[src/rtl/div_pkg.sv]
// Shared encodings and decode helpers for the divide issue controller.
package div_pkg;

   localparam logic [1:0] DIV_S = 2'b00;
   localparam logic [1:0] DIVU  = 2'b01;
   localparam logic [1:0] MOD_S = 2'b10;
   localparam logic [1:0] MODU  = 2'b11;

   localparam logic [31:0] INT_MIN = 32'h8000_0000;

   typedef enum logic [2:0] {
      ST_IDLE  = 3'd0,
      ST_ISSUE = 3'd1,
      ST_WAIT  = 3'd2,
      ST_DONE  = 3'd3,
      ST_DRAIN = 3'd4
   } div_state_e;

   function automatic logic is_mod(input logic [1:0] op);
      return op[1];
   endfunction

   function automatic logic is_signed(input logic [1:0] op);
      return ~op[0];
   endfunction

endpackage

[src/rtl/div_alu.sv]
// Radix-4 (two restoring steps per cycle) magnitude divider; result signs are
// fixed combinationally from the live operand inputs.
module div_alu #(
   parameter int unsigned WIDTH = 32
) (
   input  logic             clk,
   input  logic             rstn,
   input  logic             start,
   input  logic             is_signed,
   input  logic [WIDTH-1:0] a,
   input  logic [WIDTH-1:0] b,
   output logic             done,
   output logic [WIDTH-1:0] quotient,
   output logic [WIDTH-1:0] remainder
);

   localparam int unsigned ITERS = WIDTH / 2;
   localparam int unsigned CW    = $clog2(ITERS + 1);

   logic             neg_a, neg_b;
   logic [WIDTH-1:0] a_mag, b_mag;
   logic [WIDTH-1:0] qs, rs, qs_nxt, rs_nxt;
   logic [WIDTH:0]   trial;
   logic [CW-1:0]    cnt;

   assign neg_a = is_signed & a[WIDTH-1];
   assign neg_b = is_signed & b[WIDTH-1];
   assign a_mag = neg_a ? -a : a;
   assign b_mag = neg_b ? -b : b;

   always_comb begin
      trial  = '0;
      qs_nxt = qs;
      rs_nxt = rs;
      for (int unsigned i = 0; i < 2; i++) begin
         trial  = {rs_nxt, qs_nxt[WIDTH-1]};
         qs_nxt = {qs_nxt[WIDTH-2:0], 1'b0};
         if (trial >= {1'b0, b_mag}) begin
            trial     = trial - {1'b0, b_mag};
            qs_nxt[0] = 1'b1;
         end
         rs_nxt = trial[WIDTH-1:0];
      end
   end

   // |b|>|a| finishes immediately with q=0, r=|a|.
   always_ff @(posedge clk or negedge rstn) begin
      if (!rstn) begin
         qs   <= '0;
         rs   <= '0;
         cnt  <= '0;
         done <= 1'b0;
      end else begin
         done <= 1'b0;
         if (start) begin
            if (b_mag > a_mag) begin
               qs   <= '0;
               rs   <= a_mag;
               cnt  <= '0;
               done <= 1'b1;
            end else begin
               qs  <= a_mag;
               rs  <= '0;
               cnt <= CW'(ITERS);
            end
         end else if (cnt != '0) begin
            qs  <= qs_nxt;
            rs  <= rs_nxt;
            cnt <= cnt - CW'(1);
            if (cnt == CW'(1)) done <= 1'b1;
         end
      end
   end

   assign quotient  = (neg_a ^ neg_b) ? -qs : qs;
   assign remainder = neg_a ? -rs : rs;

endmodule

[src/rtl/div_issue_ctrl.sv]
// EX-stage divide sequencer: latches operands, short-circuits trivial cases and
// a one-entry result cache, and drains divides it cannot abort on flush.
module div_issue_ctrl
   import div_pkg::*;
#(
   parameter int unsigned DIV_WIDTH = 32,
   parameter bit          CACHE_EN  = 1'b1
) (
   input  logic                 cpu_clk,
   input  logic                 cpu_rstn,
   input  logic                 op_valid,
   input  logic [1:0]           op_code,
   input  logic [DIV_WIDTH-1:0] src_a,
   input  logic [DIV_WIDTH-1:0] src_b,
   input  logic                 flush,
   input  logic                 ex_go,
   output logic                 stall,
   output logic                 result_valid,
   output logic [DIV_WIDTH-1:0] result,
   output logic                 busy
);

   div_state_e           state, state_nxt;
   logic [DIV_WIDTH-1:0] op_a, op_b, result_r;
   logic                 op_s, op_rem;
   logic                 cache_v, cache_s;
   logic [DIV_WIDTH-1:0] cache_a, cache_b, cache_q, cache_r;
   logic                 div_start, div_done;
   logic [DIV_WIDTH-1:0] alu_q, alu_r;
   logic                 in_s, in_rem, b_zero, ovf, hit, fast, start_op;
   logic [DIV_WIDTH-1:0] fast_res;

   div_alu #(.WIDTH(DIV_WIDTH)) u_div_alu (
      .clk       (cpu_clk),
      .rstn      (cpu_rstn),
      .start     (div_start),
      .is_signed (op_s),
      .a         (op_a),
      .b         (op_b),
      .done      (div_done),
      .quotient  (alu_q),
      .remainder (alu_r)
   );

   assign in_s     = is_signed(op_code);
   assign in_rem   = is_mod(op_code);
   assign b_zero   = (src_b == '0);
   assign ovf      = in_s & (src_a == INT_MIN) & (src_b == '1);
   assign hit      = CACHE_EN & cache_v & (cache_a == src_a) & (cache_b == src_b) & (cache_s == in_s);
   assign fast     = b_zero | ovf | hit;
   assign start_op = (state == ST_IDLE) & op_valid & ~flush;

   always_comb begin
      fast_res = '0;
      if (b_zero)   fast_res = in_rem ? src_a : '1;
      else if (ovf) fast_res = in_rem ? '0 : INT_MIN;
      else          fast_res = in_rem ? cache_r : cache_q;
   end

   always_ff @(posedge cpu_clk or negedge cpu_rstn) begin
      if (!cpu_rstn) state <= ST_IDLE;
      else           state <= state_nxt;
   end

   // A flush coinciding with div_done leaves nothing to drain.
   always_comb begin
      state_nxt = state;
      case (state)
         ST_IDLE:  if (start_op) state_nxt = fast ? ST_DONE : ST_ISSUE;
         ST_ISSUE: state_nxt = flush ? ST_DRAIN : ST_WAIT;
         ST_WAIT: begin
            if (flush)         state_nxt = div_done ? ST_IDLE : ST_DRAIN;
            else if (div_done) state_nxt = ST_DONE;
         end
         ST_DONE:  if (flush || ex_go) state_nxt = ST_IDLE;
         ST_DRAIN: if (div_done) state_nxt = ST_IDLE;
         default:  state_nxt = ST_IDLE;
      endcase
   end

   always_comb begin
      result_valid = 1'b0;
      busy         = 1'b0;
      div_start    = 1'b0;
      stall        = 1'b0;
      result_valid = (state == ST_DONE);
      busy         = (state != ST_IDLE);
      div_start    = (state == ST_ISSUE);
      stall        = op_valid & ~result_valid;
   end

   always_ff @(posedge cpu_clk or negedge cpu_rstn) begin
      if (!cpu_rstn) begin
         op_a     <= '0;
         op_b     <= '0;
         op_s     <= 1'b0;
         op_rem   <= 1'b0;
         result_r <= '0;
         cache_v  <= 1'b0;
         cache_s  <= 1'b0;
         cache_a  <= '0;
         cache_b  <= '0;
         cache_q  <= '0;
         cache_r  <= '0;
      end else begin
         if (start_op) begin
            op_a   <= src_a;
            op_b   <= src_b;
            op_s   <= in_s;
            op_rem <= in_rem;
            if (fast) result_r <= fast_res;
         end
         if ((state == ST_WAIT) && div_done && !flush) begin
            result_r <= op_rem ? alu_r : alu_q;
            if (CACHE_EN) begin
               cache_v <= 1'b1;
               cache_s <= op_s;
               cache_a <= op_a;
               cache_b <= op_b;
               cache_q <= alu_q;
               cache_r <= alu_r;
            end
         end
      end
   end

   assign result = result_r;

endmodule

[config.mk]
export PLATFORM = ihp-sg13g2
export DESIGN_NAME = div_issue_ctrl
export DESIGN_NICKNAME = d
export VERILOG_FILES = /design/src/rtl/div_pkg.sv /design/src/rtl/div_alu.sv /design/src/rtl/div_issue_ctrl.sv
export SDC_FILE = /design/constraint.sdc
export NUM_CORES = 1
export LEC_CHECK = 0
export BUFFER_PORTS_ARGS = -buffer_cell sg13g2_buf_2
export CAP_MARGIN = 20
export CORE_UTILIZATION = 50
export DETAILED_ROUTE_END_ITERATION = 8
export PLACE_DENSITY = 0.78
export REMOVE_ABC_BUFFERS = 1
export SLEW_MARGIN = 20
export SYNTH_ARGS = -nofsm -noshare
export SYNTH_HDL_FRONTEND = slang
export SYNTH_SLANG_ARGS = --single-unit
[constraint.sdc]
create_clock -name cpu_clk -period 8.8 [get_ports cpu_clk]
set_clock_uncertainty 0.15 [all_clocks]
set_input_delay 0.88 -clock cpu_clk [delete_from_list [all_inputs] [get_ports cpu_clk]]
set_output_delay 0.88 -clock cpu_clk [all_outputs]
set_load 0.1 [all_outputs]
; Word-level counts from Yosys, hierarchy flattened
; Cells that the tools add are included.
[totals]
inputBits = 71
elab_cells = 108
ff_bits = 301
[classes]
n_mux = 39
n_addsub = 7
n_bitwise = 16
n_eq_ne = 14
order_cmp = 3
n_reduce_logical = 13
[ops]
columns = op, n
row1 = 32-bit 2-to-1 mux, 21
row2 = 32-bit negation, 4
row3 = 33-bit by 32-bit >= comparator with 1-bit output, 2
row4 = 32-bit == test, 2
row5 = 32-bit == test (second input constant), 2
row6 = 32-bit subtractor, 2
row7 = 32-bit > comparator, 1
row8 = 32-bit logical NOT, 1
row9 = 3-bit 2-to-1 mux, 7
row10 = 5-bit 2-to-1 mux, 3
row11 = 3-bit one-hot mux with 5 select lines, 1
row12 = 1-bit AND, 10
row13 = 3-bit by 2-bit == test with 1-bit output (second input constant), 2
row14 = 1-bit 2-to-1 mux, 6
row15 = 2-bit nonzero test, 3
row16 = 5-bit by 1-bit == test with 1-bit output (second input constant), 1
row17 = 5-bit nonzero test, 1
row18 = 5-bit by 1-bit subtractor with 5-bit output (second input constant), 1
row19 = 2-bit by 1-bit != test with 1-bit output (second input constant), 2
row20 = 4-bit AND reduction, 1
row21 = 3-bit by 1-bit == test with 1-bit output (second input constant), 1
row22 = 3-bit == test (second input constant), 1
row23 = 3-bit logical NOT, 1
row24 = 3-bit by 2-bit != test with 1-bit output (second input constant), 1
row25 = other kinds (11), 15

; Longest topological paths before layout
; Gate-level depths: netlist of run 1.
[logic_depth]
ltp_word = 8
ltp_mapped = 41

; Hierarchy
; Synthesis of run 1 repeated with hierarchy kept, for this count alone.
[unflattened]
hier_cells = 3273
hier_area_um2 = 46113.4
[by_module_without_submodules]
columns = module, seq_area_each_um2, n_inst, cells_each, area_per_inst_um2
row1 = div_alu, 3429.2, 1, 2274, 25125.6
row2 = div_issue_ctrl, 11316.4, 1, 999, 20987.8

; Least setup slack after synthesis of run 1
; Ideal clock, no wire load.
[synth_path]
path_kind = register to register
from = register op_b[7]
to = register u_div_alu.rs[1]
synth_period_minus_slack_ns = 4.797
path_slack_ns = 4.003
arrival_time_ns = 4.513
setup_ns = 0.134
stages_incl_launch_ff = 37
path_cell_list = dfrbpq_1 buf_8 or4_1 buf_1 nor4_2 buf_4 a21oi_1 xnor2_1 buf_4 xnor2_1 or4_1 buf_1 a21o_1 buf_4 o21ai_1 buf_8 nand4_1 xnor2_1 xnor2_1 nand4_1 a221oi_1 nand3b_1 nand4_1 buf_4 a221oi_1 buf_2 a21o_2 a21o_1 buf_2 nand4_1 a221oi_1 or3_1 buf_4 a21o_1 nand4_1 mux2_1 nor4_2
[synth_between]
elab_chain_len = 8
word_cells_on_any_way = 12
classes_between = 3 x add/sub / 3 x order compare / 6 x mux
[synth_lines]
columns = element, line_no
row1 = "start, declared", div_issue_ctrl.sv:24  ; logic [DIV_WIDTH-1:0] op_a, op_b, result_r;
row2 = "start signal, assigned", div_issue_ctrl.sv:108  ; op_b <= src_b;
row3 = 32-bit negation, div_alu.sv:29  ; assign b_mag = neg_b ? -b : b;
row4 = 32-bit 2-to-1 mux (*), div_alu.sv:29
row5 = 33-bit by 32-bit >= comparator with 1-bit output or 32-bit subtractor (tied branches), "div_alu.sv:38, div_alu.sv:39"
row6 = 32-bit 2-to-1 mux, div_alu.sv:38  ; if (trial >= {1'b0, b_mag}) begin
row7 = 32-bit subtractor or 33-bit by 32-bit >= comparator with 1-bit output (tied branches), "div_alu.sv:39, div_alu.sv:38"
row8 = 32-bit 2-to-1 mux, div_alu.sv:38
row9 = 32-bit 2-to-1 mux, div_alu.sv:66  ; end else if (cnt != '0) begin
row10 = 32-bit 2-to-1 mux (*), div_alu.sv:55  ; if (start) begin
row11 = "end signal, assigned", div_alu.sv:58  ; rs <= a_mag;
row12 = "end signal, assigned", div_alu.sv:68  ; rs <= rs_nxt;
row13 = "end, declared", div_alu.sv:22  ; logic [WIDTH-1:0] qs, rs, qs_nxt, rs_nxt;
; Every way passes the cells marked *; elsewhere a longest branch is shown, timed or not. The select of a mux whose other input is x is not followed.
; A chain may end at the register's enable or synchronous reset.

; Final worst setup path of run 1
[layout_path]
from = register op_b[2]
to = register u_div_alu.qs[0]
[layout_between]
elab_chain_len = 8
word_cells_on_any_way = 11
classes_between = 2 x add/sub / 3 x order compare / 6 x mux
[layout_lines]
columns = element, line_no
row1 = 32-bit negation, div_alu.sv:29
row2 = 32-bit 2-to-1 mux (*), div_alu.sv:29
row3 = 32-bit subtractor or 33-bit by 32-bit >= comparator with 1-bit output (tied branches), "div_alu.sv:39, div_alu.sv:38"
row4 = 32-bit 2-to-1 mux, div_alu.sv:38
row5 = 33-bit by 32-bit >= comparator with 1-bit output, div_alu.sv:38
row6 = 1-bit 2-to-1 mux, div_alu.sv:38
row7 = 32-bit 2-to-1 mux, div_alu.sv:66
row8 = 32-bit 2-to-1 mux (*), div_alu.sv:55
row9 = "end signal, assigned", div_alu.sv:62  ; qs <= a_mag;
row10 = "end signal, assigned", div_alu.sv:67  ; qs <= qs_nxt;
row11 = "end, declared", div_alu.sv:22
; Marks and branches as above.

==> reports/qor.yml, run 1 <==
synthesis:
  yosysMostFrequentCell: "o21ai_1"
  yosysSeqAreaShare_pct: 33.61
  synthesis.area_um2: 43880
  synthTopCellsByCount: "329 x o21ai_1, 322 x buf_1, 301 x dfrbpq_1"
  yosysWarnings: 1
  yosys.area_share.simple_pct: 23.63
  synthMuxAreaShare_pct: 6.869
  synth_area_leaders: "dfrbpq_1 34%, xnor2_1 7.6%, o21ai_1 6.8%"
  yosys_register_bits: 301
  synth_comb_area_leader: "simple AND/OR/NAND/NOR gates"
  ys.flop_type: "dfrbpq_1"
  synth_cell_type_count: 37
  yosysTopAreaCell: "dfrbpq_1"
  synth_compound_area_share_pct: 16.26
  synth_top_area_share_pct: 33.61
  synth_xor_area_share_pct: 10.45
  syn_inst: 3160
  syn_area_per_cell_um2: 13.89
global_route:
  grt_pass1_vias: 22020
  grt_max_degree: 9
  grtUsageTotal_pct: 12.63
  antenna_found_initial: 0
  overflow: 0
  grt_pass1_wl_mm: 163.3
floorplan:
  io_pins: 106
  initial_core_util_pct: 50.98
  taps: 0
  coreArea_um2: 86060
  chipHeight_um: 331.2
  die_width_um: 331.2
  rows: 77
  die-area_um2: 109700
layout:
  diodes: 0
  area_growth_pct: 4.338
  fin_area_um2: 45780
  nNetsFinal: 3269
  layout-drive-gt1-share_pct: 6.158
sta:
  rsz0062_at_grt: "no"
  period_share_pct: 76.31
  drv_fanout: 0
  slew_violations: 0
  finalSetupViolations: 0
  relSlewSlack_pct: 76.67
  fmax_mhz: 148.9
  tightest_slew_ns: 0.5851
  fin_crit_ns: 6.715
  layout_setup_ws_ns: 2.085
  final-hold-violation-count: 0
run:
  maxCapViolCount: 0
hold_path:
  hp-class: "flop to flop"
setup_path:
  crit_path_max_fanout: 8
  slowest_stage: "a221oi_1"
  cp-end-kind: "flop"
  cp.buffers_inverters: 6
  cpMostUsedCell: "buf_1"
  required_ns: 8.79
  r2r_slack_ns: 2.09
  cp_top_family: "simple AND/OR/NAND/NOR gates"
  slowest_delay_ns: 0.43
  startpoint_type: "flop"
  crit_type: "flop to flop"
  cp.arrival_ns: 6.71
clock_tree:
  cts.path.max_buffers: 3
  cts_resized: 0
  path_clk_slew_ns: 0.02
  cts-root-buf: "buf_16"
  cts_max_level: 3
  cts_tree: "done"
  holdBufCountCts: 0
  cts-buffers-inserted: 47
  clk_latency_ns: 0.27
  cts_setup_buffers: 0
  clock-sinks: 301
routing:
  first_pass_iters: 5
  wl_metal2_mm: 49.07
  drtIter0Drc: 2046
  ant_nets: 0
  drt_wl_total_mm: 109.5
  metal3WireLength_mm: 50.66
  drcViolationCount: 0
  via_per_inst: 7.296
  wl_metal4_mm: 8.975
  wl_per_cell_um: 34.22
  route.vias.total: 23340
place:
  post-place-ws_ns: 2.275
  dpl_cell_area_um2: 43530
  dp_hpwl_mm: 88.87
  gp_congestion: 0.5640
  numPortBuffers: 105
outcome:
  status: "completed"
## worst reg2reg max path: cells and delay by family, from the launching register on
kind / cells / stage delay [ns]
xor+xnor: 2 / 0.33
flops: 1 / 0.19
buf+inv: 6 / 1.20
compound gates: 11 / 2.03
simple gates: 12 / 2.70
## sequential cells by signal (all words and copies together), names as in the netlist, 5 cells and up
signal,count
op_b,32
op_a,32
cache_b,32
cache_a,32
u_div_alu.rs,32
result,32
cache_r,32
cache_q,32
u_div_alu.qs,32
u_div_alu.cnt,5
## final cells by class
class                   count  area (um^2)
multi-input cells        2340        25100
inverters                 108        591.5
fillers                  4796        40280
flip-flops and latches    301        14750
repair buffers            400         3094
clock buffers              50         2246
## final timing paths
kind / startpoint / end / cells after the start
max: op_b[2]$_DFFE_PN0P_ / u_div_alu.qs[0]$_DFFE_PN0P_ / 31
min: cache_q[2]$_DFFE_PN0P_ / cache_q[2]$_DFFE_PN0P_ / 2
max reg2reg: op_b[2]$_DFFE_PN0P_ / u_div_alu.qs[0]$_DFFE_PN0P_ / 31
min reg2reg: cache_q[2]$_DFFE_PN0P_ / cache_q[2]$_DFFE_PN0P_ / 2
max in group asynchronous: cpu_rstn / u_div_alu.rs[8]$_DFFE_PN0P_ / 8
min in group asynchronous: cpu_rstn / cache_r[27]$_DFFE_PN0P_ / 1
## cells in the final DEF (no fill, tap or decap)
master    Yosys  final
nor4_1       45     45
and4_1       13     13
a21oi_2       1      1
nand2_1     283    283
a21o_1       51     51
dfrbpq_1    301    301
inv_1       106    106
nand3_1      83     83
and3_1       18     18
or2_1        23     23
buf_2        52    105
xor2_1       86     86
mux4_1        1      1
buf_1       322    295
nor2b_1      38     38
nor4_2       13     13
buf_16        0     49
or4_1        12     12
nand3b_1     37     37
mux2_1      164    164
a22oi_1      52     52
nand4_1      61     61
nand2_2       1      1
nor2_1      237    237
nand2b_1     64     64
nor3_1      103    103
xnor2_1     230    230
a21o_2        1      1
o21ai_1     329    329
and2_1       75     75
nor2_2        2      2
a21oi_1     210    210
inv_2         2      2
a221oi_1     69     69
nor3_2       22     22
or3_1        16     16
buf_8        10      1
## cell families (layout without fill, tap and decap cells)
group                  Yosys count  after routing
buffers and inverters          519            558
multiplexers                   165            165
XOR/XNOR                       316            316
AND/OR/NAND/NOR               1146           1146
AO/OA/AOI/OAI                  713            713
flip-flops                     301            301
## per-layer routing
metal / up-vias / part of all wire [%] / GRT usage [%]
Metal5: - / 0.68 / 0.1916
Metal4: 44 / 8.2 / 0.7179
Metal3: 1260 / 46 / 20.98
Metal2: 10950 / 45 / 29.41
Metal1: 11080 / - / -
## through the flow
stage	setup TNS, ns	util, %	cells	hold WS (ns)
final	0	53.20	3199	0.1317
after global routing	0	53.20	3199	0.1499
after global placement	0	50.59	3149	0.1219
after detailed placement	0	50.59	3149	0.1259
after floorplan	-68.26	-	2749	0.1125
after CTS	0	53.20	3199	0.1337
Power of run 1 is not shown: default switching activity piles up to over one toggle a cycle in this logic, so the estimate is an artifact.
==> run 2: changes to the inputs <==
--- a/config.mk
+++ b/config.mk
@@ -5,6 +5,7 @@
 export SDC_FILE = /design/constraint.sdc
 export NUM_CORES = 1
 export LEC_CHECK = 0
+export ABC_AREA = 1
 export BUFFER_PORTS_ARGS = -buffer_cell sg13g2_buf_2
 export CAP_MARGIN = 20
 export CORE_UTILIZATION = 50
==> constraint.sdc (replaced) <==
create_clock -name cpu_clk -period 6.78 [get_ports cpu_clk]
set_clock_uncertainty 0.15 [all_clocks]
set_input_delay 0.678 -clock cpu_clk [delete_from_list [all_inputs] [get_ports cpu_clk]]
set_output_delay 0.678 -clock cpu_clk [all_outputs]
set_load 0.1 [all_outputs]
==> run 2 against run 1 <==
Die area shrank 13%. Area after synthesis fell by 15%. Synthesized cell count shrank 8.7%. Cell area down 8.8%. Global-route usage grew 0.37 points.
==> reports/qor.yml, run 2 <==
place:
  numPortBuffers: 105  # unchanged
  dp_hpwl_mm: 79.54  # was 88.87 mm
  gp_congestion: 0.5251  # was 0.5640
global_route:
  grt_pass1_wl_mm: 144.4  # was 163.3 mm
  grtUsageTotal_pct: 13.00  # was 12.63%
  grt_pass1_vias: 20130  # was 22020
  overflow: 0  # unchanged
  antenna_found_initial: 0  # unchanged
  grt_max_degree: 9  # unchanged
outcome:
  status: "completed"  # unchanged
synthesis:
  synthesis.area_um2: 37370  # was 43880 um^2
  synth_top_area_share_pct: 39.46  # was 33.61%
  yosysWarnings: 1  # unchanged
  ys.flop_type: "dfrbpq_1"  # unchanged
  synth_cell_type_count: 33  # was 37
  syn_area_per_cell_um2: 12.95  # was 13.89 um^2
  synth_area_leaders: "dfrbpq_1 39%, nand2_1 9.2%, o21ai_1 7.1%"  # was dfrbpq_1 34%, xnor2_1 7.6%, o21ai_1 6.8%
  yosysSeqAreaShare_pct: 39.46  # was 33.61%
  synthTopCellsByCount: "475 x nand2_1, 351 x inv_1, 301 x dfrbpq_1"  # was 329 x o21ai_1, 322 x buf_1, 301 x dfrbpq_1
  syn_inst: 2886  # was 3160
  yosysMostFrequentCell: "nand2_1"  # was o21ai_1
  yosys_register_bits: 301  # unchanged
  yosysTopAreaCell: "dfrbpq_1"  # unchanged
routing:
  wl_metal4_mm: 9.833  # was 8.975 mm
  ant_nets: 0  # unchanged
  wl_per_cell_um: 31.26  # was 34.22 um
  drt_wl_total_mm: 99.70  # was 109.5 mm
  route.vias.total: 21810  # was 23340
  first_pass_iters: 5  # unchanged
  via_per_inst: 6.839  # was 7.296
  drtIter0Drc: 1861  # was 2046
  wl_metal2_mm: 45.61  # was 49.07 mm
  metal3WireLength_mm: 44.02  # was 50.66 mm
  top_layer_used: "Metal5"  # unchanged
  drcViolationCount: 0  # unchanged
layout:
  layout-drive-gt1-share_pct: 8.812  # was 6.158%
  area_growth_pct: 11.73  # was 4.338%
  n_fill_cell: 3989  # was 4796
  layout_commonest_cell: "nand2_1"  # was o21ai_1
  diodes: 0  # unchanged
  utilization_pct: 56.97  # was 53.20%
  nNetsFinal: 3259  # was 3269
  mostFrequentLayoutCells: "454 x nand2_1, 346 x inv_1, 313 x buf_1"  # was 329 x o21ai_1, 301 x dfrbpq_1, 295 x buf_1
clock_tree:
  cts-root-buf: "buf_8"  # was buf_16
  cts_tree: "done"  # unchanged
  cts_max_level: 3  # unchanged
  cts-buffers-inserted: 47  # unchanged
  clk_latency_ns: 0.33  # was 0.27 ns
  clock-sinks: 301  # unchanged
  holdBufCountCts: 0  # unchanged
  cts.path.max_buffers: 3  # unchanged
  path_clk_slew_ns: 0.03  # was 0.02 ns
sta:
  final-hold-violation-count: 0  # unchanged
  finalSetupViolations: 0  # unchanged
  relSlewSlack_pct: 81.18  # was 76.67%
  period_share_pct: 99.32  # was 76.31%
  fmax_mhz: 148.5  # was 148.9 MHz
  tightest_slew_ns: 0.4720  # was 0.5851 ns
  fin_crit_ns: 6.734  # was 6.715 ns
  slew_violations: 0  # unchanged
  fin_tns_setup_ns: 0  # unchanged
  drv_fanout: 0  # unchanged
  rsz0062_at_grt: "yes"  # was no
setup_path:
  cp-end-kind: "flop"  # unchanged
  cp.arrival_ns: 6.77  # was 6.71 ns
  slowest_stage: "xnor2_1"  # was a221oi_1
  crit_path_max_fanout: 8  # unchanged
  required_ns: 6.81  # was 8.79 ns
  crit_type: "flop to flop"  # unchanged
  slowest_delay_ns: 0.24  # was 0.43 ns
  startpoint_type: "flop"  # unchanged
  cpMostUsedCell: "nand2_2"  # was buf_1
floorplan:
  die_width_um: 308.4  # was 331.2 um
  die-area_um2: 95110  # was 109700 um^2
  chipHeight_um: 308.4  # was 331.2 um
  io_pins: 106  # unchanged
  initial_core_util_pct: 50.99  # was 50.98%
  taps: 0  # unchanged
  coreArea_um2: 73300  # was 86060 um^2
  rows: 71  # was 77
hold_path:
  hp-class: "flop to flop"  # unchanged
run:
  maxCapViolCount: 0  # unchanged
==> run 2: cell types whose count changed after synthesis, moves of 63 or more <==
cell / previous run / this run
inv_1: 106 / 351
nand2_1: 283 / 475
buf_1: 322 / 171
mux2_1: 164 / 49
xnor2_1: 230 / 137
and2_1: 75 / 8
nor3_1: 103 / 37
nor2_1: 237 / 300
==> run 2: repair_timing <==
| item | in CTS | in global routing |
|---|---|---|
| setup buffers | 0 | 101 |
| setup endpoints to repair | 0 | 33 |
| resized for setup | 0 | 90 |
==> run 2: layer usage <==
| layer | GRT usage [%] | vias up |
|---|---|---|
| Metal1 | - | 10240 |
| Metal2 | 31.20 | 10270 |
| Metal3 | 20.91 | 1272 |
| Metal4 | 0.8900 | 34 |
| Metal5 | 0.01087 | - |
==> run 2: per-stage QoR <==
step	cell area (um^2)	hold slack, ns	worst slack [ns]	cells
CTS	40560	0.1387	0.1349	3088
detailed placement	38510	0.1306	0.2325	3038
global placement	38510	0.1271	0.5079	3038
floorplan	35840	0.1140	-3.317	2699
finish	41760	0.1339	0.04626	3189
global route	41760	0.1529	-0.4075	3189
==> run 2: critical path: cells and delay by family (launching register included) <==
family / cells / cell delay (ns)
compound gates: 4 / 0.54
buf+inv: 8 / 0.65
flops: 1 / 0.21
xor+xnor: 1 / 0.24
simple gates: 52 / 4.84
==> run 2: kinds of logic after synthesis <==
kind of cell	count (synthesis)	synth area share, %
simple gates	1135	24.38
compound gates	669	17.14
buf+inv	545	9.381
xor+xnor	187	7.264
mux	49	2.379
flops	301	39.46
==> run 2: cell type report <==
cell class / count / area, um^2 / share of cell area [%]
multi-input cells: 2040 / 19310 / 46.23
flip-flops and latches: 301 / 14750 / 35.33
repair buffers: 440 / 3656 / 8.756
clock buffers: 50 / 2050 / 4.910
inverters: 358 / 1992 / 4.771
==> run 2: worst paths after layout <==
| check | startpoint | to | slack, ns | depth (start not counted) |
|---|---|---|---|---|
| min in group asynchronous | cpu_rstn | op_a[12]$_DFFE_PN0P_ | 0.45 | 1 |
| hold / removal | result[18]$_DFFE_PN0P_ | result[18]$_DFFE_PN0P_ | 0.13 | 2 |
| setup reg to reg | op_b[2]$_DFFE_PN0P_ | u_div_alu.rs[31]$_DFFE_PN0P_ | 0.05 | 65 |
| hold reg to reg | result[18]$_DFFE_PN0P_ | result[18]$_DFFE_PN0P_ | 0.13 | 2 |
| max in group asynchronous | cpu_rstn | result[22]$_DFFE_PN0P_ | 4.46 | 8 |
| setup / recovery | op_b[2]$_DFFE_PN0P_ | u_div_alu.rs[31]$_DFFE_PN0P_ | 0.05 | 65 |
Power of run 2 is left out for the same reason.
==> run 3: changes to the inputs <==
--- a/config.mk
+++ b/config.mk
@@ -11,6 +11,7 @@
 export CORE_UTILIZATION = 50
 export DETAILED_ROUTE_END_ITERATION = 8
 export PLACE_DENSITY = 0.78
+export RECOVER_POWER = 25
 export REMOVE_ABC_BUFFERS = 1
 export SLEW_MARGIN = 20
 export SYNTH_ARGS = -nofsm -noshare
==> run 3 against run 2 <==
Sequential cell count unchanged. Via count about the same. Worst setup slack worse by 0.0084 ns. Worst hold slack about the same. Global-route usage is the same. Maximum frequency down 0.12%. Utilization about the same. Critical endpoint unchanged.
==> reports/qor.yml, run 3 (synthesis results as in run 2) <==
setup_path:
  crit_type: "flop to flop"  # unchanged
  cpMostUsedCell: "nand2_2"  # unchanged
  startpoint_type: "flop"  # unchanged
  slowest_stage: "xnor2_1"  # unchanged
  r2r_cells: 65  # unchanged
  crit_path_start: "op_b[2]$_DFFE_PN0P_"  # unchanged
  required_ns: 6.81  # about the same
  crit_path_max_fanout: 8  # unchanged
  cp.arrival_ns: 6.77  # about the same
  timing.rr.start: "op_b[2]$_DFFE_PN0P_"  # unchanged
  slowest_delay_ns: 0.24  # about the same
  cp-end-kind: "flop"  # unchanged
routing:
  via_per_inst: 6.835  # was 6.839
  metal3WireLength_mm: 43.86  # was 44.02 mm
  drtIter0Drc: 1763  # was 1861
  drcViolationCount: 0  # unchanged
  wl_metal2_mm: 45.70  # was 45.61 mm
  drt_wl_total_mm: 99.78  # was 99.70 mm
  ant_nets: 0  # unchanged
  wl_metal4_mm: 9.857  # was 9.833 mm
  wl_per_cell_um: 31.29  # was 31.26 um
  first_pass_iters: 5  # unchanged
  route.vias.total: 21800  # was 21810
clock_tree:
  clk_latency_ns: 0.32  # was 0.33 ns
  holdBufCountCts: 0  # unchanged
  cts_max_level: 3  # unchanged
  cts-root-buf: "buf_8"  # unchanged
  clock-sinks: 301  # unchanged
  cts_tree: "done"  # unchanged
  path_clk_slew_ns: 0.03  # about the same
  cts.path.max_buffers: 3  # unchanged
  cts-buffers-inserted: 47  # unchanged
sta:
  relSlewSlack_pct: 80.83  # was 81.18%
  finalSetupViolations: 0  # unchanged
  drv_fanout: 0  # unchanged
  final-hold-violation-count: 0  # unchanged
  slew_violations: 0  # unchanged
  fmax_mhz: 148.3  # was 148.5 MHz
  tightest_slew_ns: 0.4807  # was 0.4720 ns
  rsz0062_at_grt: "yes"  # unchanged
  finalHoldWorstSlack_ns: 0.1336  # was 0.1339 ns
  period_share_pct: 99.44  # was 99.32%
  fin_crit_ns: 6.742  # was 6.734 ns
floorplan:
  rows: 71  # unchanged
  taps: 0  # unchanged
  die-area_um2: 95110  # unchanged
  coreArea_um2: 73300  # unchanged
  io_pins: 106  # unchanged
  chipHeight_um: 308.4  # unchanged
  die_width_um: 308.4  # unchanged
  initial_core_util_pct: 50.99  # unchanged
global_route:
  overflow: 0  # unchanged
  antenna_found_initial: 0  # unchanged
  grt_pass1_vias: 20130  # unchanged
  grt_pass1_wl_mm: 144.4  # unchanged
  grtUsageTotal_pct: 13.00  # unchanged
  grt_max_degree: 9  # unchanged
hold_path:
  whs_path_depth: 2  # unchanged
  hp-start: "result[16]$_DFFE_PN0P_"  # was result[18]$_DFFE_PN0P_
  hp-class: "flop to flop"  # unchanged
layout:
  layoutNonFillerInstCount: 3189  # unchanged
  nNetsFinal: 3259  # unchanged
  area_growth_pct: 11.68  # was 11.73%
  diodes: 0  # unchanged
  layout-drive-gt1-share_pct: 8.467  # was 8.812%
  layout_commonest_cell: "nand2_1"  # unchanged
  utilization_pct: 56.94  # was 56.97%
  mostFrequentLayoutCells: "454 x nand2_1, 346 x inv_1, 324 x buf_1"  # was 454 x nand2_1, 346 x inv_1, 313 x buf_1
  fin_area_um2: 41740  # was 41760 um^2
place:
  dp_hpwl_mm: 79.54  # unchanged
  dpl_cell_area_um2: 38510  # unchanged
  dp.cells: 3038  # unchanged
  numPortBuffers: 105  # unchanged
  gp_congestion: 0.5251  # unchanged
run:
  maxCapViolCount: 0  # unchanged
outcome:
  status: "completed"  # unchanged
==> run 3: cell count changes in the layout (fill, tap and decap cells not counted) <==
cell,before,now
buf_1,313,324
buf_2,117,106
==> run 3: worst paths after layout <==
kind / to / slack (ns)
max in group asynchronous: result[22]$_DFFE_PN0P_ / 4.37
setup / recovery: u_div_alu.rs[31]$_DFFE_PN0P_ / 0.04
hold / removal: result[16]$_DFFE_PN0P_ / 0.13
min in group asynchronous: op_a[12]$_DFFE_PN0P_ / 0.53
setup reg to reg: u_div_alu.rs[31]$_DFFE_PN0P_ / 0.04
hold reg to reg: result[16]$_DFFE_PN0P_ / 0.13
==> run 3: final cells by class <==
class                           count  area [um^2]
Sequential cell                   301        14750
Inverter                          358         1992
Timing Repair Buffer              440         3636
Clock buffer                       50         2050
Multi-Input combinational cell   2040        19310
Fill cell                        3997        31560
==> run 3: layer usage <==
metal	part of all wire, %	up-vias	GRT usage [%]
Metal1	-	10250	-
Metal2	46	10280	31.20
Metal3	44	1238	20.91
Metal4	9.9	36	0.8900
Metal5	0.36	-	0.01087
==> run 3: critical path: cells and delay by family, from the launching register on <==
family,cells,cell delay (ns)
xor gates and xnor gates,1,0.24
DFF,1,0.21
and+or+nand+nor,52,4.81
buffers and inverters,8,0.65
AOI/OAI and AO/OA,4,0.54
==> run 3: timing repair <==
| action | in CTS | in global routing |
|---|---|---|
| setup buffers | 0 | 101 |
| resized for setup | 0 | 90 |
| endpoints found under the setup margin | 0 | 33 |
==> run 3: stage by stage <==
step | TNS (ns) | setup WS, ns
finish | 0 | 0.03789
floorplan | -97.34 | -3.317
global route | -10.28 | -0.4075
detailed placement | 0 | 0.2325
CTS | 0 | 0.1349
global placement | 0 | 0.5079
Power of run 3 is left out for the same reason.
